[src/rtl/servo_pwm_gen.sv]
// Servo PWM generator: a 1-tick prescaler drives a frame tick counter; an FSM shapes
// the pulse, and position commands are buffered in a one-deep pending slot.
module servo_pwm_gen #(
    parameter int unsigned CLK_HZ   = 100_000_000,
    parameter int unsigned TICK_HZ  = 1_000_000,
    parameter int unsigned FRAME_US = 20000,
    parameter int unsigned MIN_US   = 1000,
    parameter int unsigned MAX_US   = 2000
) (
    input  logic       clk,
    input  logic       rst,
    input  logic       enable,
    input  logic [7:0] pos,
    input  logic       pos_valid,
    output logic       pos_ready,
    output logic       pwm,
    output logic       frame_start
);

    localparam int unsigned DIV  = CLK_HZ / TICK_HZ;
    localparam int unsigned SPAN = MAX_US - MIN_US;
    localparam int unsigned TW   = $clog2(FRAME_US + 1);
    localparam int unsigned DW   = (DIV > 1) ? $clog2(DIV) : 1;
    localparam int unsigned PW   = 8 + $clog2(SPAN + 1) + 1;
    localparam logic [TW-1:0] RESET_W = TW'(MIN_US + (64'd128 * SPAN) / 64'd255);

    generate
        if (!(MIN_US <= MAX_US && MAX_US < FRAME_US && DIV >= 1)) begin : g_param_error
            $error("servo_pwm_gen: need MIN_US <= MAX_US < FRAME_US and CLK_HZ/TICK_HZ >= 1");
        end
    endgenerate

    typedef enum logic [1:0] {IDLE, HIGH, LOW} state_t;

    state_t          state, state_n;
    logic [DW-1:0]   presc, presc_n;
    logic [TW-1:0]   tcnt, tcnt_n;
    logic [TW-1:0]   active_w, active_n;
    logic [TW-1:0]   pend_w, pend_w_n;
    logic            pend_full, pend_full_n;
    logic            stop_req, stop_n;
    logic            pwm_n, fs_n;
    logic            frame_go;
    logic            tick;
    logic [TW-1:0]   tcnt_inc;
    logic [TW-1:0]   eff_w;
    logic [TW-1:0]   w_new;

    assign tick      = (presc == DW'(DIV - 1));
    assign tcnt_inc  = tcnt + TW'(1);
    assign eff_w     = pend_full ? pend_w : active_w;
    assign w_new     = TW'(MIN_US) + TW'((PW'(pos) * PW'(SPAN)) / PW'(255));
    assign pos_ready = !pend_full;

    always_ff @(posedge clk or posedge rst) begin
        if (rst) begin
            state       <= IDLE;
            presc       <= '0;
            tcnt        <= '0;
            active_w    <= RESET_W;
            pend_w      <= '0;
            pend_full   <= 1'b0;
            stop_req    <= 1'b0;
            pwm         <= 1'b0;
            frame_start <= 1'b0;
        end else begin
            state       <= state_n;
            presc       <= presc_n;
            tcnt        <= tcnt_n;
            active_w    <= active_n;
            pend_w      <= pend_w_n;
            pend_full   <= pend_full_n;
            stop_req    <= stop_n;
            pwm         <= pwm_n;
            frame_start <= fs_n;
        end
    end

    always_comb begin
        state_n     = state;
        presc_n     = presc;
        tcnt_n      = tcnt;
        active_n    = active_w;
        pend_w_n    = pend_w;
        pend_full_n = pend_full;
        stop_n      = stop_req;
        pwm_n       = 1'b0;
        fs_n        = 1'b0;
        frame_go    = 1'b0;

        case (state)
            IDLE: begin
                presc_n  = '0;
                tcnt_n   = '0;
                stop_n   = 1'b0;
                frame_go = enable;
            end
            HIGH: begin
                pwm_n = 1'b1;
                // enable dropping mid-pulse is remembered so LOW runs to the frame end
                if (!enable) stop_n = 1'b1;
                if (tick) begin
                    presc_n = '0;
                    tcnt_n  = tcnt_inc;
                    if (tcnt_inc == active_w) begin
                        state_n = LOW;
                        pwm_n   = 1'b0;
                    end
                end else begin
                    presc_n = presc + DW'(1);
                end
            end
            LOW: begin
                if (!enable && !stop_req) begin
                    state_n = IDLE;
                    presc_n = '0;
                    tcnt_n  = '0;
                end else if (tick) begin
                    presc_n = '0;
                    if (tcnt_inc == TW'(FRAME_US)) begin
                        if (enable) begin
                            frame_go = 1'b1;
                        end else begin
                            state_n = IDLE;
                            tcnt_n  = '0;
                        end
                    end else begin
                        tcnt_n = tcnt_inc;
                    end
                end else begin
                    presc_n = presc + DW'(1);
                end
            end
            default: state_n = IDLE;
        endcase

        if (frame_go) begin
            state_n = (eff_w == '0) ? LOW : HIGH;
            pwm_n   = (eff_w != '0);
            fs_n    = 1'b1;
            presc_n = '0;
            tcnt_n  = '0;
            stop_n  = 1'b0;
            if (pend_full) begin
                active_n    = pend_w;
                pend_full_n = 1'b0;
            end
        end

        // Uses the pre-edge pend_full, so a command landing on a frame start waits a frame
        if (pos_valid && !pend_full) begin
            pend_w_n    = w_new;
            pend_full_n = 1'b1;
        end
    end

endmodule

[config.mk]
export PLATFORM = ihp-sg13g2
export DESIGN_NAME = servo_pwm_gen
export DESIGN_NICKNAME = d
export VERILOG_FILES = /design/src/rtl/servo_pwm_gen.sv
export SDC_FILE = /design/constraint.sdc
export NUM_CORES = 1
export LEC_CHECK = 0
export BUFFER_PORTS_ARGS = -buffer_cell sg13g2_buf_1
export CAP_MARGIN = 20
export CELL_PAD_IN_SITES_DETAIL_PLACEMENT = 0
export CELL_PAD_IN_SITES_GLOBAL_PLACEMENT = 1
export CORE_MARGIN = 20
export CORE_UTILIZATION = 35
export CTS_CLUSTER_SIZE = 5
export DETAILED_ROUTE_END_ITERATION = 8
export GPL_ROUTABILITY_DRIVEN = 0
export PLACE_DENSITY = 0.64
export SLEW_MARGIN = 20
export SYNTH_ARGS = -nofsm -noshare
export SYNTH_HDL_FRONTEND = slang
export SYNTH_SLANG_ARGS = --single-unit
export TNS_END_PERCENT = 50
[constraint.sdc]
create_clock -name clk -period 5.09 [get_ports clk]
set_input_delay 0.7635 -clock clk [delete_from_list [all_inputs] [get_ports clk]]
set_output_delay 0.7635 -clock clk [all_outputs]
set_load 0.01 [all_outputs]
[ihp-sg13g2_excerpts/config.mk]
# From ihp-sg13g2/config.mk (excerpt)
# A value set with ?= is a default, which the design's own settings replace.
export DONT_USE_CELLS += \
sg13g2_lgcp_1 \
sg13g2_sighold \
sg13g2_slgcp_1 \
sg13g2_dfrbp_2
export IO_PLACER_V ?= Metal2
export IO_PLACER_H ?= Metal3
export CORE_MARGIN ?= 17.5
export PLACE_DENSITY ?= 0.65
export MIN_ROUTING_LAYER    ?= Metal2
export MAX_ROUTING_LAYER    ?= Metal5
[ihp-sg13g2_excerpts/tech.lef]
# From ihp-sg13g2/lef/sg13g2_tech.lef (excerpt)
LAYER Metal1
  TYPE ROUTING ;
  DIRECTION HORIZONTAL ;
  PITCH 0.42 ;
  WIDTH 0.16 ;
END Metal1
LAYER Metal2
  TYPE ROUTING ;
  DIRECTION VERTICAL ;
  PITCH 0.48 ;
  WIDTH 0.20 ;
END Metal2
LAYER Metal3
  TYPE ROUTING ;
  DIRECTION HORIZONTAL ;
  PITCH 0.42 ;
  WIDTH 0.20 ;
END Metal3
LAYER Metal4
  TYPE ROUTING ;
  DIRECTION VERTICAL ;
  PITCH 0.48 ;
  WIDTH 0.20 ;
END Metal4
LAYER Metal5
  TYPE ROUTING ;
  DIRECTION HORIZONTAL ;
  PITCH 0.42 ;
  WIDTH 0.20 ;
END Metal5
# From ihp-sg13g2/lef/sg13g2_stdcell.lef (excerpt)
SITE CoreSite
  CLASS CORE ;
  SIZE 0.48 BY 3.78 ;
END CoreSite
[ihp-sg13g2_excerpts/setRC.tcl]
# From ihp-sg13g2/setRC.tcl (excerpt)
# Resistance in kohm and capacitance in pF, per um of wire. Final timing uses extracted values instead.
set_layer_rc -layer Metal2 -resistance 2.53519E-03 -capacitance 1.69121E-04
set_layer_rc -layer Metal3 -resistance 1.54329E-03 -capacitance 1.82832E-04
set_layer_rc -layer Metal4 -resistance 6.31424E-04 -capacitance 1.66454E-04
set_layer_rc -layer Metal5 -resistance 6.84051E-04 -capacitance 8.57431E-05
set_wire_rc -signal -resistance 2.07259E-03 -capacitance 1.73072E-04
set_wire_rc -clock -resistance 2.48603E-03 -capacitance 1.44812E-04
[ihp-sg13g2_excerpts/cells.lib]
/* An excerpt, not the whole library; the values are those that the flow read. It holds, for a
   selection of cell families, the type with the most instances after synthesis (run 1). It also
   covers part of the worst setup path after synthesis (run 1). Delay tables are given for some arcs
   of that path, cut to the rows and columns near its slews and loads. Of an arc's conditions, only
   those that set its delay on the path are kept. Everything else is left out. */
/* ihp-sg13g2/lib/sg13g2_stdcell_typ_1p20V_25C.lib */
library (sg13g2_stdcell_typ_1p20V_25C) {
  delay_model : table_lookup;
  capacitive_load_unit (1,pf);
  leakage_power_unit : "1pW";
  time_unit : "1ns";
  voltage_unit : "1V";
  nom_temperature : 25;
  nom_voltage : 1.2;
  operating_conditions (sg13g2_stdcell_typ_1p20V_25C) {
    process : 1;
    temperature : 25;
    voltage : 1.2;
  }
  lu_table_template (TIMING_DELAY_7x7ds1) {
    variable_1 : input_net_transition;
    variable_2 : total_output_net_capacitance;
  }
  cell (sg13g2_a21oi_1) {
    area : 9.072;
    cell_leakage_power : 114.477;
    pin (Y) {
      direction : "output";
      function : "!((A1*A2)+B1)";
    }
    pin (A1) {
      direction : "input";
      capacitance : 0.00301392;
      rise_capacitance : 0.00298592;
      fall_capacitance : 0.00304192;
    }
    pin (A2) {
      direction : "input";
      capacitance : 0.00304949;
      rise_capacitance : 0.00309582;
      fall_capacitance : 0.00300316;
    }
    pin (B1) {
      direction : "input";
      capacitance : 0.00287829;
      rise_capacitance : 0.0029488;
      fall_capacitance : 0.00280779;
    }
  }
  cell (sg13g2_a221oi_1) {
    area : 14.5152;
    pin (Y) {
      direction : "output";
      function : "!((A1*A2)+(B1*B2)+C1)";
      timing () {
        related_pin : "C1";
        timing_sense : negative_unate;
        timing_type : combinational;
        when : "(!A1 * !A2 * B1 * !B2)";
        cell_rise (TIMING_DELAY_7x7ds1) {
          index_1 ("0.0186, 0.0966");
          index_2 ("0.001, 0.0234");
          values ( \
            "0.0608354, 0.227885", \
            "0.0892334, 0.26018" \
          );
        }
      }
    }
    pin (A1) {
      direction : "input";
      capacitance : 0.00296655;
      rise_capacitance : 0.00294125;
      fall_capacitance : 0.00299185;
    }
    pin (A2) {
      direction : "input";
      capacitance : 0.00300247;
      rise_capacitance : 0.00305076;
      fall_capacitance : 0.00295419;
    }
    pin (B1) {
      direction : "input";
      capacitance : 0.00292453;
      rise_capacitance : 0.00291621;
      fall_capacitance : 0.00293285;
    }
    pin (B2) {
      direction : "input";
      capacitance : 0.00302059;
      rise_capacitance : 0.00308525;
      fall_capacitance : 0.00295594;
    }
    pin (C1) {
      direction : "input";
      capacitance : 0.0028559;
      rise_capacitance : 0.00293337;
      fall_capacitance : 0.00277843;
    }
  }
  cell (sg13g2_and2_1) {
    area : 9.072;
    pin (X) {
      direction : "output";
      function : "(A*B)";
      timing () {
        related_pin : "B";
        timing_sense : positive_unate;
        timing_type : combinational;
        cell_fall (TIMING_DELAY_7x7ds1) {
          index_1 ("0.0186, 0.0966");
          index_2 ("0.001, 0.0234");
          values ( \
            "0.0614448, 0.117965", \
            "0.0973659, 0.155017" \
          );
        }
      }
    }
    pin (A) {
      direction : "input";
      capacitance : 0.00254256;
      rise_capacitance : 0.00254437;
      fall_capacitance : 0.00254074;
    }
    pin (B) {
      direction : "input";
      capacitance : 0.00253612;
      rise_capacitance : 0.0025895;
      fall_capacitance : 0.00248274;
    }
  }
  cell (sg13g2_nand2_1) {
    area : 7.2576;
    cell_leakage_power : 81.2456;
    pin (Y) {
      direction : "output";
      function : "!(A*B)";
    }
    pin (A) {
      direction : "input";
      capacitance : 0.00288593;
      rise_capacitance : 0.00292764;
      fall_capacitance : 0.00284422;
    }
    pin (B) {
      direction : "input";
      capacitance : 0.00297812;
      rise_capacitance : 0.00309603;
      fall_capacitance : 0.0028602;
    }
  }
  cell (sg13g2_nand3_1) {
    area : 9.072;
    pin (Y) {
      direction : "output";
      function : "!(A*B*C)";
      timing () {
        related_pin : "A";
        timing_sense : negative_unate;
        timing_type : combinational;
        cell_fall (TIMING_DELAY_7x7ds1) {
          index_1 ("0.0186, 0.0966, 0.174, 0.3294");
          index_2 ("0.001, 0.0234, 0.039");
          values ( \
            "0.0439296, 0.180243, 0.273306", \
            "0.0694206, 0.217081, 0.310674", \
            "0.0856332, 0.252329, 0.347774", \
            "0.108146, 0.311207, 0.416124" \
          );
        }
      }
    }
    pin (A) {
      direction : "input";
      capacitance : 0.00287977;
      rise_capacitance : 0.00291574;
      fall_capacitance : 0.0028438;
    }
    pin (B) {
      direction : "input";
      capacitance : 0.00300949;
      rise_capacitance : 0.00311491;
      fall_capacitance : 0.00290407;
    }
    pin (C) {
      direction : "input";
      capacitance : 0.00297917;
      rise_capacitance : 0.00310025;
      fall_capacitance : 0.00285809;
    }
  }
  cell (sg13g2_nor2_1) {
    area : 7.2576;
    cell_leakage_power : 82.9235;
    pin (Y) {
      direction : "output";
      function : "!(A+B)";
    }
    pin (A) {
      direction : "input";
      capacitance : 0.00304068;
      rise_capacitance : 0.00301218;
      fall_capacitance : 0.00306918;
    }
    pin (B) {
      direction : "input";
      capacitance : 0.00291906;
      rise_capacitance : 0.00299277;
      fall_capacitance : 0.00284534;
    }
  }
  cell (sg13g2_o21ai_1) {
    area : 9.072;
    cell_leakage_power : 126.64;
    pin (Y) {
      direction : "output";
      function : "!((A1+A2)*B1)";
      timing () {
        related_pin : "A2";
        timing_sense : negative_unate;
        timing_type : combinational;
        cell_fall (TIMING_DELAY_7x7ds1) {
          index_1 ("0.0966, 0.174, 0.3294, 0.6408");
          index_2 ("0.001, 0.0234");
          values ( \
            "0.0625656, 0.168741", \
            "0.0752713, 0.197652", \
            "0.0903018, 0.244209", \
            "0.105905, 0.314431" \
          );
        }
      }
    }
    pin (A1) {
      direction : "input";
      capacitance : 0.00337155;
      rise_capacitance : 0.00346418;
      fall_capacitance : 0.00327892;
    }
    pin (A2) {
      direction : "input";
      capacitance : 0.0033406;
      rise_capacitance : 0.00352754;
      fall_capacitance : 0.00315366;
    }
    pin (B1) {
      direction : "input";
      capacitance : 0.00320963;
      rise_capacitance : 0.00329962;
      fall_capacitance : 0.00311964;
    }
  }
  cell (sg13g2_or4_1) {
    area : 14.5152;
    pin (X) {
      direction : "output";
      function : "(A+B+C+D)";
      timing () {
        related_pin : "B";
        timing_sense : positive_unate;
        timing_type : combinational;
        cell_fall (TIMING_DELAY_7x7ds1) {
          index_1 ("0.0186, 0.0966");
          index_2 ("0.001, 0.0234");
          values ( \
            "0.181325, 0.268258", \
            "0.207851, 0.294941" \
          );
        }
      }
    }
    pin (A) {
      direction : "input";
      capacitance : 0.00258785;
      rise_capacitance : 0.00260102;
      fall_capacitance : 0.00257468;
    }
    pin (B) {
      direction : "input";
      capacitance : 0.00249715;
      rise_capacitance : 0.00253225;
      fall_capacitance : 0.00246206;
    }
    pin (C) {
      direction : "input";
      capacitance : 0.00246439;
      rise_capacitance : 0.00251537;
      fall_capacitance : 0.00241342;
    }
    pin (D) {
      direction : "input";
      capacitance : 0.00238229;
      rise_capacitance : 0.00248657;
      fall_capacitance : 0.00227801;
    }
  }
  cell (sg13g2_xnor2_1) {
    area : 14.5152;
    pin (Y) {
      direction : "output";
      function : "!(A^B)";
      timing () {
        related_pin : "B";
        timing_sense : non_unate;
        timing_type : combinational;
        cell_rise (TIMING_DELAY_7x7ds1) {
          index_1 ("0.174, 0.3294");
          index_2 ("0.001, 0.0234");
          values ( \
            "0.0931871, 0.250497", \
            "0.117208, 0.310498" \
          );
        }
      }
    }
    pin (A) {
      direction : "input";
      capacitance : 0.00562179;
      rise_capacitance : 0.00565498;
      fall_capacitance : 0.0055886;
    }
    pin (B) {
      direction : "input";
      capacitance : 0.00508831;
      rise_capacitance : 0.00510961;
      fall_capacitance : 0.00506701;
    }
  }
}
Word level (Yosys, flattened, before mapping):

Cells that the tools add are included.

* add/sub/neg operators: 3
* multipliers: 1
* div/mod/pow operators: 1
* eq/ne operators: 13
* multiplexer cells: 36
* reduce and logical (&&, ||, !) cells: 14

Operators by type and width (number)
* two-way mux 15 bit: 7
* one-hot mux 15 bit (3 select lines): 1
* two-way mux 7 bit: 3
* one-hot mux 7 bit (3 select lines): 1
* divider 18 x 8 -> 19 bit, second input constant: 1
* two-way mux 2 bit: 8
* adder 10 x 15 -> 15 bit, first input constant: 1
* adder 15 x 1 -> 15 bit, second input constant: 1
* equality test 15 bit: 1
* equality test 15 bit, second input constant: 1
* logical NOT 15 bit: 1
* multiplier 8 x 7 -> 15 bit, second input constant: 1
* nonzero test 15 bit: 1
* two-way mux 1 bit: 13
* inequality test 4 bit, second input constant: 3
* inequality test 3 bit, second input constant: 3
* adder 7 x 1 -> 7 bit, second input constant: 1
* equality test 7 bit, second input constant: 1
* one-hot mux 2 bit (3 select lines): 1
* AND reduction 6 bit: 1
* inequality test 5 bit, second input constant: 1
* one-hot mux 1 bit (2 select lines): 2
* AND reduction 4 bit: 1
* nonzero test 4 bit: 1
* 9 further kinds: 12

* register bits: 58
* bits of input ports: 12
* output and inout port bits: 3

Longest topological paths before layout:

Gate-level depths: netlist (run 1).

* depth in word-level cells: 8
* gate-level depth with buffers: 32
* gate-level depth less buffers: 21

Worst setup path after synthesis (run 1):

OpenSTA, ideal clock, no wires.

* kind: in2reg
* from: input pos[2]
* to: register pend_w[5]
* library setup time: 0.128 ns
* data arrival time: 4.252 ns
* setup slack: 0.710 ns
* stages on the path: 28
* path buffers: 7
* cells stage by stage: buf_16 -> and2_1 -> buf_4 -> and2_1 -> or4_1 -> or3_1 -> and2_1 -> buf_4 -> xnor2_1 -> a221oi_1 -> nand4_1 -> a221oi_1 -> buf_2 -> a221oi_1 -> or4_1 -> buf_2 -> or3_1 -> buf_2 -> a221oi_1 -> nand3_1 -> buf_4 -> a221oi_1 -> xnor2_1 -> nand3_1 -> a221oi_1 -> o21ai_1 -> xnor2_1 -> o21ai_1

* longest elaborated chain between the ends: 3

Ends and longest elaborated chain
* start, declared: RTL line 13 `input logic [7:0] pos,`
* multiplier 8 x 7 -> 15 bit: RTL line 52 `assign w_new = TW'(MIN_US) + TW'((PW'(pos) * PW'(SPAN)) / PW'(255));`
* divider 18 x 8 -> 19 bit: RTL line 52
* adder 10 x 15 -> 15 bit: RTL line 52
* end signal, assigned: RTL line 71 `pend_w <= pend_w_n;`
* end, declared: RTL line 39 `logic [TW-1:0] pend_w, pend_w_n;`

No other way between the ends.
A chain may end at the register's enable or synchronous reset.

Worst setup path after layout (run 1):

Same ends and word-level chain as after synthesis.

Use of the excerpt's cells after synthesis (run 1):

Instances and area
* o21ai_1: number 118, total area 1070.5 um^2
* nand2_1: number 88, total area 638.7 um^2
* nor2_1: number 70, total area 508.0 um^2
* a21oi_1: number 56, total area 508.0 um^2
* nand3_1: number 42, total area 381.0 um^2
* and2_1: number 38, total area 344.7 um^2
* a221oi_1: number 30, total area 435.5 um^2
* xnor2_1: number 30, total area 435.5 um^2
* or4_1: number 7, total area 101.6 um^2
* other types (29): number 430, total area 6837.6 um^2
* total: number 909, total area 11261.1 um^2

Cell delays on the worst setup path before layout (run 1):

OpenSTA, ideal clock, no wires.

* kind: in2reg
* arrival at the input port: 0.7635 ns

Arc by arc
* buf_16: pins A -> X, edges fall -> fall, slew at the input 0.0000 ns, fanout 9, load capacitance 0.0295 pF, arc delay 0.0593 ns, output arrival 0.8228 ns
* and2_1: pins B -> X, edges fall -> fall, slew at the input 0.0209 ns, fanout 1, load capacitance 0.0036 pF, arc delay 0.0689 ns, output arrival 0.8918 ns
* buf_4: pins A -> X, edges fall -> fall, slew at the input 0.0228 ns, fanout 5, load capacitance 0.0141 pF, arc delay 0.0736 ns, output arrival 0.9653 ns
* and2_1: pins B -> X, edges fall -> fall, slew at the input 0.0261 ns, fanout 1, load capacitance 0.0025 pF, arc delay 0.0686 ns, output arrival 1.0339 ns
* or4_1: pins B -> X, edges fall -> fall, slew at the input 0.0198 ns, fanout 4, load capacitance 0.0104 pF, arc delay 0.2182 ns, output arrival 1.2521 ns
* or3_1: pins B -> X, edges fall -> fall, slew at the input 0.0656 ns, fanout 3, load capacitance 0.0085 pF, arc delay 0.1703 ns, output arrival 1.4224 ns
* and2_1: pins A -> X, edges fall -> fall, slew at the input 0.0510 ns, fanout 1, load capacitance 0.0036 pF, arc delay 0.0767 ns, output arrival 1.4991 ns
* buf_4: pins A -> X, edges fall -> fall, slew at the input 0.0242 ns, fanout 4, load capacitance 0.0138 pF, arc delay 0.0740 ns, output arrival 1.5731 ns
* xnor2_1: pins A -> Y, edges fall -> fall, slew at the input 0.0259 ns, fanout 5, load capacitance 0.0169 pF, arc delay 0.1431 ns, output arrival 1.7162 ns
* a221oi_1: pins A1 -> Y, edges fall -> rise, slew at the input 0.1164 ns, fanout 3, load capacitance 0.0082 pF, arc delay 0.2058 ns, output arrival 1.9220 ns
* nand4_1: pins D -> Y, edges rise -> fall, slew at the input 0.1716 ns, fanout 2, load capacitance 0.0060 pF, arc delay 0.1675 ns, output arrival 2.0895 ns
* a221oi_1: pins A1 -> Y, edges fall -> rise, slew at the input 0.1102 ns, fanout 1, load capacitance 0.0027 pF, arc delay 0.1537 ns, output arrival 2.2432 ns
* [... 4 more ...]
* or3_1: pins C -> X, edges fall -> fall, slew at the input 0.0352 ns, fanout 1, load capacitance 0.0026 pF, arc delay 0.1240 ns, output arrival 2.8370 ns
* buf_2: pins A -> X, edges fall -> fall, slew at the input 0.0337 ns, fanout 5, load capacitance 0.0157 pF, arc delay 0.0879 ns, output arrival 2.9249 ns
* a221oi_1: pins C1 -> Y, edges fall -> rise, slew at the input 0.0374 ns, fanout 3, load capacitance 0.0082 pF, arc delay 0.1216 ns, output arrival 3.0465 ns
* nand3_1: pins A -> Y, edges rise -> fall, slew at the input 0.1720 ns, fanout 1, load capacitance 0.0036 pF, arc delay 0.1041 ns, output arrival 3.1506 ns
* buf_4: pins A -> X, edges fall -> fall, slew at the input 0.0798 ns, fanout 5, load capacitance 0.0139 pF, arc delay 0.1008 ns, output arrival 3.2514 ns
* a221oi_1: pins B1 -> Y, edges fall -> rise, slew at the input 0.0278 ns, fanout 3, load capacitance 0.0138 pF, arc delay 0.2134 ns, output arrival 3.4649 ns
* xnor2_1: pins B -> Y, edges rise -> rise, slew at the input 0.2396 ns, fanout 3, load capacitance 0.0082 pF, arc delay 0.1584 ns, output arrival 3.6233 ns
* nand3_1: pins A -> Y, edges rise -> fall, slew at the input 0.1302 ns, fanout 3, load capacitance 0.0088 pF, arc delay 0.1309 ns, output arrival 3.7542 ns
* a221oi_1: pins B1 -> Y, edges fall -> rise, slew at the input 0.1116 ns, fanout 3, load capacitance 0.0095 pF, arc delay 0.2035 ns, output arrival 3.9577 ns
* o21ai_1: pins A2 -> Y, edges rise -> fall, slew at the input 0.1870 ns, fanout 2, load capacitance 0.0080 pF, arc delay 0.1154 ns, output arrival 4.0732 ns
* xnor2_1: pins B -> Y, edges fall -> fall, slew at the input 0.0760 ns, fanout 1, load capacitance 0.0032 pF, arc delay 0.1045 ns, output arrival 4.1776 ns
* o21ai_1: pins A2 -> Y, edges fall -> rise, slew at the input 0.0536 ns, fanout 1, load capacitance 0.0014 pF, arc delay 0.0746 ns, output arrival 4.2522 ns

* data arrival time: 4.2522 ns
* required time: 4.9619 ns
* setup slack: 0.7097 ns

==> summary.md, run 1 <==
| Metric | Value |
|---|---|
| Status | `completed` |
| P_sw | `0.514 mW` |
| GRT overflow | `0` |
| H-tree depth | `3` |
| Max-fanout violation count | `0` |
| Ant. Diodes | `0` |
| Yosys warns | `1` |
| DRT iter0 DRCs | `290` |
| CP Launch Type | `primary input` |
| Mean Syn Cell Area | `12.4 µm²` |
| Gate Count Post-Synth | `909` |
| Sequential cell area fraction in the yosys report | `0.235` |
| Post-DR wirelength/cell | `24.9 µm` |
| Final Cell Area | `0.0115 mm²` |
| Metal3 Resource Use GR | `0.107` |
| Clock power share | `0.159` |
| Share of Yosys cell area claimed by the top area cell type | `0.235` |
| Crit path time final | `4.88 ns` |
| Commonest cells after routing, fill and taps aside | `o21ai_1 (118), buf_1 (104), nand2_1 (88)` |
| Skew-Pair Late Insertion Delay | `0.17 ns` |
| Tot GR Track Use | `0.0654` |
| Largest area contributor in the netlist | `dfrbpq_1` |
| TritonCTS clock tree | `done` |
| CP Data Arrival Time | `4.93 ns` |
| CP max FO | `8` |
| Clock Tree Root | `buf_8` |
| Fin crit share | `0.959` |
| Sw Ratio | `0.351` |
| Die ar. | `0.0481 mm²` |
| Largest net degree at the start of global routing | `9` |
| Comb pwr share | `0.456` |
| Dpl cells | `934` |
| Chip Width | `219 µm` |
| Buf/Inv on CP | `6` |
| DP HPWL | `19400 µm` |
| Synth Register Bits | `54` |
| Final hold viol count | `0` |
| Top delay family on crit path | `compound AO/OA/AOI/OAI gates` |
| Crit. End Element | `flop` |
| Slew @ Worst Pin | `0.371 ns` |
| Internal | `0.946 mW` |
| Cell Rows | `46` |
| Sequential share of power | `0.386` |
| VDD IR-drop max | `1.75 mV` |
| Worst path max stage delay | `0.27 ns` |
| Routed WL | `23700 µm` |
| Syn_nets | `921` |
| Library cells used by synthesis | `38` |
| Core area | `0.0311 mm²` |
| Clk buf depth | `2` |
| Io pins | `15` |
| DRC viols | `0` |
| Setup Viol. Count Final | `0` |
| Power per cell area | `128 mW/mm²` |
| Placed Area | `0.0112 mm²` |
| Initial core utilization | `0.362` |
| Worst-path clk slew | `0.03 ns` |
| # Max-Cap Violations | `0` |
| Area contributors post-synth | `dfrbpq_1 (23%), o21ai_1 (9.5%), nand2_1 (5.7%)` |
| Worst min path class | `flop to flop` |
| Drt pass-1 iters | `4` |
| Metal4 Use GR | `0` |
| Pleak | `1250 nW` |
| Mapped Area | `0.0113 mm²` |
| Filler cells | `2134` |
| Finished Core Util | `0.368` |
| Via count of the first global-routing pass | `6299` |
| Worst Clk Skew | `0.00287 ns` |
| Tap Count | `0` |
| Critical Path RT | `5.14 ns` |
| Hold slack final | `0.293 ns` |
| Slew Viols, Final | `0` |
| First-pass GRT wire length | `38200 µm` |
| Slowest CP cell | `or4_1` |
| Post-route insts no fill | `954` |
| Die Ht | `219 µm` |
| Initial antenna violation count | `0` |
| Slew headroom | `0.852` |
| Critical setup path kind | `primary input to flop` |
| Max Clock Freq | `205 MHz` |
| Clock sink count | `54` |
| IO Port Bufs | `14` |
| DR vias/cell | `6.68` |
| Num CTS Buffers | `9` |
| Power Total | `1.46 mW` |
| Share of cells above drive strength 1 | `0.0388` |
| Metal2 global-route usage | `0.160` |
| Primary FF master, synth | `dfrbpq_1` |
| Area Growth Syn to Fin | `1.74%` |
| Most used cell along the critical path | `a221oi_1` |
| GR peak layer | `Metal2` |
| Most common cell after layout, fill and taps aside | `o21ai_1` |
| Antenna Nets Post-Route | `0` |
| NumNets Final | `966` |
| DR vias | `6372` |
registers in the layout, indices dropped and copies added (netlist names):
signal / flops
pend_full: 1
active_w: 15
presc: 7
state: 2
tcnt: 15
frame_start: 1
pend_w: 11
pwm: 1
stop_req: 1
layer usage:
metal   wire length [µm]  up-vias
Metal5                 0        -
Metal3             10800      113
Metal4               632        0
Metal2             12300     2932
Metal1                 -     3327
worst reg2reg max path: cells and delay by family, from the launching register on:
| family | cells | stage delay, ns |
|---|---|---|
| DFF | 1 | 0.25 |
| buffers and inverters | 3 | 0.37 |
| xor gates and xnor gates | 1 | 0.10 |
| and+or+nand+nor | 9 | 1.86 |
| AOI/OAI and AO/OA | 1 | 0.23 |
| muxes | 1 | 0.16 |
synth_stat cells (28+ instances only):
master / n
buf_1: 42
a221oi_1: 30
nor2_1: 70
o21ai_1: 118
a21o_1: 34
nand2_1: 88
dfrbpq_1: 54
and2_1: 38
a21oi_1: 56
nand2b_1: 28
xnor2_1: 30
nand3_1: 42
inv_1: 29
per-stage QoR:
step	setup WS [ns]	setup TNS (ns)
2_1_floorplan	0.710	0
3_3_place_gp	0.0318	0
3_5_place_dp	0.0447	0
4_1_cts	0.223	0
5_1_grt	-0.0467	-0.123
6_report	0.210	0
what timing repair did:
action,4_1_cts,5_1_grt
setup buffers,0,9
gates resized for setup,0,5
hold buffers,0,0
setup endpoints to repair,0,11
power by group through the flow:
stage | logic (mW) | registers [mW] | clock network [mW]
finish | 0.666 | 0.563 | 0.232
global route | 0.736 | 0.563 | 0.254
CTS | 0.646 | 0.563 | 0.239
detailed placement | 0.643 | 0.569 | 0
global placement | 0.650 | 0.569 | 0
floorplan | 0.506 | 0.569 | 0
worst paths after layout:
kind / from / endpoint / slack [ns] / depth (start not counted)
max: pos[2] / pend_w[5]$_DFFE_PP0P_ / 0.21 / 27
min in group asynchronous: rst / active_w[12]$_DFFE_PP0P_ / 0.96 / 2
min reg2reg: pend_w[8]$_DFFE_PP0P_ / active_w[8]$_DFFE_PP1P_ / 0.29 / 1
min: pend_w[8]$_DFFE_PP0P_ / active_w[8]$_DFFE_PP1P_ / 0.29 / 1
max in group asynchronous: rst / pend_w[5]$_DFFE_PP0P_ / 3.34 / 5
max reg2reg: tcnt[0]$_DFFE_PP0P_ / active_w[1]$_DFFE_PP0P_ / 2.01 / 15
kinds of logic after synthesis:
kind of cell,count (synthesis),share of synthesized area
AND/OR/NAND/NOR,414,0.336
XOR/XNOR,51,0.0657
multiplexers,15,0.0242
buffers and inverters,111,0.0962
flip-flops,54,0.235
AO/OA/AOI/OAI,264,0.243
layout make-up:
cell class / instances / area, µm² / share of cell area
clock buffer: 9 / 212 / 0.0185
clock inverter: 2 / 10.9 / 0.000950
sequential: 54 / 2650 / 0.231
timing repair buffer: 115 / 889 / 0.0776
multi-input combinational: 744 / 7530 / 0.657
inverter: 30 / 167 / 0.0146
Note: power is estimated with default switching activity, not from simulation.
==> run 2: changes to the inputs <==
==> constraint.sdc (replaced) <==
create_clock -name clk -period 5.09 [get_ports clk]
set_input_delay 1.018 -clock clk [delete_from_list [all_inputs] [get_ports clk]]
set_output_delay 1.018 -clock clk [all_outputs]
set_load 0.01 [all_outputs]
==> summary.md, run 2 (synthesis gave the netlist of run 1 again) <==
| Metric | Value |
|---|---|
| Status | `completed (unchanged)` |
| Crit. End Element | `flop (unchanged)` |
| Top delay family on crit path | `compound AO/OA/AOI/OAI gates (unchanged)` |
| DRT iter0 DRCs | `390 (was 290)` |
| Critical Path RT | `5.14 ns (about the same)` |
| Area of the multi-input gates | `0.00758 mm² (was 0.00753 mm²)` |
| Core area | `0.0311 mm² (unchanged)` |
| Hold slack final | `0.287 ns (was 0.293 ns)` |
| Slowest CP cell | `a22oi_1 (was or4_1)` |
| H-tree depth | `3 (unchanged)` |
| Largest net degree at the start of global routing | `9 (unchanged)` |
| Most used cell along the critical path | `buf_2 (was a221oi_1)` |
| Die ar. | `0.0481 mm² (unchanged)` |
| Worst path max stage delay | `0.28 ns (was 0.27 ns)` |
| Area Growth Syn to Fin | `6.75% (was 1.74%)` |
| VDD IR-drop max | `2.60 mV (was 1.75 mV)` |
| Worst Clk Skew | `0.00154 ns (was 0.00287 ns)` |
| Max-fanout violation count | `0 (unchanged)` |
| Critical setup path kind | `primary input to flop (unchanged)` |
| Drt pass-1 iters | `4 (unchanged)` |
| Final Cell Area | `0.0120 mm² (was 0.0115 mm²)` |
| DP HPWL | `19800 µm (was 19400 µm)` |
| Pleak | `1220 nW (was 1250 nW)` |
| DR vias/cell | `6.59 (was 6.68)` |
| DRC viols | `0 (unchanged)` |
| Post-route insts no fill | `1014 (was 954)` |
| Worst min path class | `flop to flop (unchanged)` |
| Most common cell after layout, fill and taps aside | `buf_1 (was o21ai_1)` |
| GRT overflow | `0 (unchanged)` |
| Cell Rows | `46 (unchanged)` |
| Routed WL | `24400 µm (was 23700 µm)` |
| Worst-path clk slew | `0.03 ns (about the same)` |
| Num CTS Buffers | `9 (unchanged)` |
| Power per cell area | `126 mW/mm² (was 128 mW/mm²)` |
| Buf/Inv on CP | `7 (was 6)` |
| Storage element area | `0.00265 mm² (unchanged)` |
| NumNets Final | `1026 (was 966)` |
| GR peak layer | `Metal2 (unchanged)` |
| Crit path time final | `4.83 ns (was 4.88 ns)` |
| Io pins | `15 (unchanged)` |
| Max Clock Freq | `207 MHz (was 205 MHz)` |
| CP max FO | `8 (unchanged)` |
| Slew @ Worst Pin | `0.347 ns (was 0.371 ns)` |
| Commonest cells after routing, fill and taps aside | `buf_1 (143), o21ai_1 (118), nand2_1 (86) (was o21ai_1 (118), buf_1 (104), nand2_1 (88))` |
| First-pass GRT wire length | `39400 µm (was 38200 µm)` |
| Skew-Pair Late Insertion Delay | `0.17 ns (about the same)` |
| Biggest regs | `active_w: 15 flops, tcnt: 15 flops, pend_w: 11 flops (unchanged)` |
| Via count of the first global-routing pass | `6526 (was 6299)` |
| Initial core utilization | `0.362 (unchanged)` |
| Tot GR Track Use | `0.0671 (was 0.0654)` |
| Ant. Diodes | `0 (unchanged)` |
| Tap Count | `0 (unchanged)` |
| TritonCTS clock tree | `done (unchanged)` |
| RSZ-0062 raised after global routing | `yes` |
| Clock sink count | `54 (unchanged)` |
| Clock Tree Root | `buf_8 (unchanged)` |
| Clk buf depth | `2 (unchanged)` |
| # Max-Cap Violations | `0 (unchanged)` |
| Filler cells | `2114 (was 2134)` |
| CP Data Arrival Time | `4.89 ns (was 4.93 ns)` |
| Metal3 Resource Use GR | `0.105 (was 0.107)` |
| Chip Width | `219 µm (unchanged)` |
| Dpl cells | `974 (was 934)` |
| Placed Area | `0.0115 mm² (was 0.0112 mm²)` |
| Fin crit share | `0.950 (was 0.959)` |
| Antenna Nets Post-Route | `0 (unchanged)` |
| Slew headroom | `0.862 (was 0.852)` |
| Share of cells above drive strength 1 | `0.0690 (was 0.0388)` |
| IO Port Bufs | `14 (unchanged)` |
| Metal4 Use GR | `0 (unchanged)` |
| Setup Viol. Count Final | `0 (unchanged)` |
| Final hold viol count | `0 (unchanged)` |
| DR vias | `6683 (was 6372)` |
| Slew Viols, Final | `0 (unchanged)` |
| CP Launch Type | `primary input (unchanged)` |
| Metal2 global-route usage | `0.171 (was 0.160)` |
| Die Ht | `219 µm (unchanged)` |
| Post-DR wirelength/cell | `24.1 µm (was 24.9 µm)` |
| Initial antenna violation count | `0 (unchanged)` |
[run 2: cell count changes in the layout (fill, tap and decap cells not counted), moves of 2 or more]
cell	before	now
and2_1	38	35
and2_2	0	3
buf_1	104	143
buf_2	8	23
buf_4	1	6
nand2_1	88	86
nand2_2	2	4
nor2_1	70	68
nor2_2	4	6
nor3_1	24	22
nor3_2	3	5
[run 2: area by class of cell]
cell class                      count  share of cell area
Clock buffer                        9              0.0177
Clock inverter                      2            0.000906
Inverter                           30              0.0139
Multi-Input combinational cell    744               0.631
Sequential cell                    54               0.220
Timing Repair Buffer              175               0.117
[run 2: final timing paths]
| kind | startpoint | endpoint | slack [ns] | cells after the start |
|---|---|---|---|---|
| max in group asynchronous | rst | stop_req$_DFFE_PP0P_ | 3.34 | 4 |
| min reg2reg | pend_w[8]$_DFFE_PP0P_ | active_w[8]$_DFFE_PP1P_ | 0.29 | 1 |
| max | pos[1] | pend_w[2]$_DFFE_PP0P_ | 0.26 | 27 |
| max reg2reg | tcnt[0]$_DFFE_PP0P_ | active_w[1]$_DFFE_PP0P_ | 1.94 | 15 |
| min in group asynchronous | rst | pend_w[8]$_DFFE_PP0P_ | 1.19 | 2 |
| min | pend_w[8]$_DFFE_PP0P_ | active_w[8]$_DFFE_PP1P_ | 0.29 | 1 |
[run 2: repair_timing]
item,4_1_cts,5_1_grt
endpoints found under the setup margin,0,11
endpoints found under the hold margin,0,0
gates resized for setup,0,38
setup buffers,0,29
hold buffers,0,0
[run 2: per-stage QoR]
step                       util  setup TNS, ns  power [mW]  setup slack [ns]
after floorplan               -              0        1.08             0.455
after global placement    0.368         -0.210        1.26           -0.0548
after detailed placement  0.368        -0.0152        1.25          -0.00771
after CTS                 0.375              0        1.48             0.160
after global routing      0.386         -0.128        1.61           -0.0405
final                     0.386              0        1.51             0.256
[run 2: worst register-to-register path: cells and delay by family, from the launching register on]
kind	cells	stage delay, ns
AO/OA/AOI/OAI	1	0.24
XOR/XNOR	1	0.10
buffers and inverters	3	0.38
flip-flops	1	0.25
multiplexers	1	0.16
AND/OR/NAND/NOR	9	1.91
[run 2: layer usage]
layer	part of all wire	routed length, µm
Metal2	0.54	13100
Metal3	0.44	10600
Metal4	0.028	675
Metal5	0.00033	8
[run 2: power breakdown]
part / switching (mW) / internal [mW]
logic: 0.428 / 0.287
registers: 0.0000000000000000162 / 0.563
clock network: 0.0984 / 0.131
total: 0.526 / 0.982
==> run 3: changes to the inputs <==
--- a/config.mk
+++ b/config.mk
@@ -5,6 +5,7 @@
 export SDC_FILE = /design/constraint.sdc
 export NUM_CORES = 1
 export LEC_CHECK = 0
+export ABC_AREA = 1
 export BUFFER_PORTS_ARGS = -buffer_cell sg13g2_buf_1
 export CAP_MARGIN = 20
 export CELL_PAD_IN_SITES_DETAIL_PLACEMENT = 0
@@ -14,7 +15,8 @@
 export CTS_CLUSTER_SIZE = 5
 export DETAILED_ROUTE_END_ITERATION = 8
 export GPL_ROUTABILITY_DRIVEN = 0
-export PLACE_DENSITY = 0.64
+export HOLD_SLACK_MARGIN = 0.05
+export PLACE_DENSITY = 0.65
 export SLEW_MARGIN = 20
 export SYNTH_ARGS = -nofsm -noshare
 export SYNTH_HDL_FRONTEND = slang
==> summary.md, run 3 <==
| Metric | Value |
|---|---|
| Library cells used by synthesis | `33 (was 38)` |
| DRT iter0 DRCs | `213 (was 390)` |
| Clk buf depth | `2 (unchanged)` |
| Crit. End Element | `flop (unchanged)` |
| Synth Register Bits | `54 (unchanged)` |
| Worst reg-to-reg setup slack | `1.60 ns (was 1.94 ns)` |
| Via count of the first global-routing pass | `5785 (was 6526)` |
| IO Port Bufs | `14 (unchanged)` |
| Final Cell Area | `0.0117 mm² (was 0.0120 mm²)` |
| RSZ-0062 raised after global routing | `yes (unchanged)` |
| Area Growth Syn to Fin | `28.0% (was 6.75%)` |
| H-tree depth | `3 (unchanged)` |
| Fin crit share | `1.04 (was 0.950)` |
| Most used cell along the critical path | `nand2_2 (was buf_2)` |
| Tap Count | `0 (unchanged)` |
| Slew Viols, Final | `0 (unchanged)` |
| Chip Width | `202 µm (was 219 µm)` |
| Worst Clk Skew | `0.00379 ns (was 0.00154 ns)` |
| Biggest regs | `active_w: 15 flops, tcnt: 15 flops, pend_w: 11 flops (unchanged)` |
| VDD IR-drop max | `7.97 mV (was 2.60 mV)` |
| Crit path time final | `5.29 ns (was 4.83 ns)` |
| Drt pass-1 iters | `4 (unchanged)` |
| Max-fanout violation count | `0 (unchanged)` |
| Routed WL | `18800 µm (was 24400 µm)` |
| Clock sink count | `54 (unchanged)` |
| Commonest cells after routing, fill and taps aside | `buf_1 (271), inv_1 (112), nand2_1 (103) (was buf_1 (143), o21ai_1 (118), nand2_1 (86))` |
| Worst min path class | `flop to flop (unchanged)` |
| Tot GR Track Use | `0.0611 (was 0.0671)` |
| Power per cell area | `279 mW/mm² (was 126 mW/mm²)` |
| DR vias/cell | `5.23 (was 6.59)` |
| Max Clock Freq | `189 MHz (was 207 MHz)` |
| Worst setup margin | `-0.201 ns (was 0.256 ns)` |
| Die ar. | `0.0407 mm² (was 0.0481 mm²)` |
| # Max-Cap Violations | `0 (unchanged)` |
| DP HPWL | `14500 µm (was 19800 µm)` |
| Status | `finished with violations (was completed)` |
| Sequential cell area fraction in the yosys report | `0.289 (was 0.235)` |
| NumNets Final | `1086 (was 1026)` |
| Power Total | `3.27 mW (was 1.51 mW)` |
| Syn_nets | `800 (was 921)` |
| CP Data Arrival Time | `5.35 ns (was 4.89 ns)` |
| Dpl ws | `-0.435 ns (was -0.00771 ns)` |
| TritonCTS clock tree | `done (unchanged)` |
| Placed Area | `0.0105 mm² (was 0.0115 mm²)` |
| Failing checks | `setup timing` |
| Critical setup path kind | `primary input to flop (unchanged)` |
| First-pass GRT wire length | `31200 µm (was 39400 µm)` |
| Final hold viol count | `0 (unchanged)` |
| Num CTS Buffers | `9 (unchanged)` |
| Setup Viol. Count Final | `11 (was 0)` |
| CP Launch Type | `primary input (unchanged)` |
| Post-DR wirelength/cell | `17.5 µm (was 24.1 µm)` |
| R2R Path End | `tcnt[12]$_DFFE_PP0P_ (was active_w[1]$_DFFE_PP0P_)` |
| Share of Yosys cell area claimed by the top area cell type | `0.289 (was 0.235)` |
| Reg2Reg Depth | `33 (was 15)` |
| CP max FO | `6 (was 8)` |
| Worst r2r src | `tcnt[0]$_DFFE_PP0P_ (unchanged)` |
| TNS Setup | `-1.29 ns (was 0 ns)` |
| Share of cells above drive strength 1 | `0.133 (was 0.0690)` |
| Hold Path Depth | `2 (was 1)` |
| Largest net degree at the start of global routing | `9 (unchanged)` |
| Slew headroom | `0.862 (about the same)` |
| Largest area contributor in the netlist | `dfrbpq_1 (unchanged)` |
| Top-count cell post-synth | `nand2_1 (was o21ai_1)` |
| Slew @ Worst Pin | `0.346 ns (was 0.347 ns)` |
| Yosys warns | `1 (unchanged)` |
| Clock Tree Root | `buf_8 (unchanged)` |
| Io pins | `15 (unchanged)` |
| Area contributors post-synth | `dfrbpq_1 (29%), nand2_1 (11%), xnor2_1 (9.2%) (was dfrbpq_1 (23%), o21ai_1 (9.5%), nand2_1 (5.7%))` |
| Critical Path RT | `5.15 ns (was 5.14 ns)` |
| Gate Count Post-Synth | `788 (was 909)` |
| Dpl cells | `975 (was 974)` |
| Mapped Area | `0.00915 mm² (was 0.0113 mm²)` |
| Pleak | `907 nW (was 1220 nW)` |
| Die Ht | `202 µm (was 219 µm)` |
| Worst path max stage delay | `0.19 ns (was 0.28 ns)` |
| Most common cell after layout, fill and taps aside | `buf_1 (unchanged)` |
| Antenna Nets Post-Route | `0 (unchanged)` |
| Cell Rows | `42 (was 46)` |
| CTS Hold Bufs | `0 (unchanged)` |
| Primary FF master, synth | `dfrbpq_1 (unchanged)` |
| Crit path from | `pos[4] (was pos[1])` |
| Mean Syn Cell Area | `11.6 µm² (was 12.4 µm²)` |
| Skew-Pair Late Insertion Delay | `0.18 ns (was 0.17 ns)` |
| Ant. Diodes | `0 (unchanged)` |
| Initial antenna violation count | `0 (unchanged)` |
| DRC viols | `0 (unchanged)` |
| Worst-path clk slew | `0.03 ns (about the same)` |
| Core area | `0.0256 mm² (was 0.0311 mm²)` |
| Post-synth top cells | `nand2_1 (135), inv_1 (111), nor2_1 (87) (was o21ai_1 (118), nand2_1 (88), nor2_1 (70))` |
| Slowest CP cell | `xnor2_1 (was a22oi_1)` |
| Setup crit end | `pend_w[9]$_DFFE_PP0P_ (was pend_w[2]$_DFFE_PP0P_)` |
| DR vias | `5619 (was 6683)` |
| Initial core utilization | `0.357 (was 0.362)` |
| Post-route insts no fill | `1074 (was 1014)` |
| GRT overflow | `0 (unchanged)` |
==> run 3: cell types whose count changed in the layout (fill, tap and decap cells not counted), moves of 20 or more <==
cell	delta
nand3_1	+36
a22oi_1	-20
xnor2_1	+28
nand2_2	+65
a221oi_1	-29
buf_1	+128
o21ai_1	-69
and2_1	-34
a21o_1	-33
inv_1	+82
==> run 3: critical path: cells and delay by family <==
kind	cells	cell delay (ns)
simple gates	45	3.36
compound gates	2	0.11
xor+xnor	3	0.42
buf+inv	5	0.43
==> run 3: logic make-up after synthesis <==
logic type,after synthesis,share of synthesized area
flip-flops,54,0.289
buffers and inverters,132,0.0898
XOR/XNOR,77,0.122
AO/OA/AOI/OAI,110,0.111
AND/OR/NAND/NOR,411,0.381
multiplexers,4,0.00793
==> run 3: where the power goes <==
part	internal (mW)	switching [mW]
logic	0.986	1.25
registers	0.751	0.0503
clock network	0.131	0.101
total	1.87	1.40
==> run 3: what timing repair did <==
| item | in CTS | in global routing |
|---|---|---|
| setup buffers | 70 | 28 |
| gates resized for setup | 28 | 51 |
| endpoints found under the setup margin | 11 | 11 |
| pin swaps | 41 | 67 |
==> run 3: layer usage <==
metal | up-vias | wire length (µm) | track usage
Metal3 | 67 | 8170 | 0.101
Metal4 | 0 | 276 | 0
Metal1 | 3118 | - | -
Metal2 | 2434 | 10300 | 0.149
Metal5 | - | 0 | 0
==> run 3: how the worst min path moves through the flow <==
stage / start / end / slack (ns)
after detailed placement: stop_req$_DFFE_PP0P_ / stop_req$_DFFE_PP0P_ / 0.29
after global placement: stop_req$_DFFE_PP0P_ / stop_req$_DFFE_PP0P_ / 0.27
after CTS: stop_req$_DFFE_PP0P_ / stop_req$_DFFE_PP0P_ / 0.30
final: pend_w[0]$_DFFE_PP0P_ / pend_w[0]$_DFFE_PP0P_ / 0.30
after global routing: stop_req$_DFFE_PP0P_ / stop_req$_DFFE_PP0P_ / 0.31
after floorplan: stop_req$_DFFE_PP0P_ / stop_req$_DFFE_PP0P_ / 0.26
==> run 3: final cells by class <==
cell class              count  area, µm²
multi-input cells         602       5920
flip-flops and latches     54       2650
repair buffers            293       2300
clock inverters             2       10.9
inverters                 114        628
clock buffers               9        212
fillers                  1673      13900
==> run 3: through the flow <==
stage | hold WS [ns] | utilization
floorplan | 0.263 | -
global placement | 0.272 | 0.409
detailed placement | 0.289 | 0.409
CTS | 0.298 | 0.442
global route | 0.309 | 0.457
finish | 0.295 | 0.457
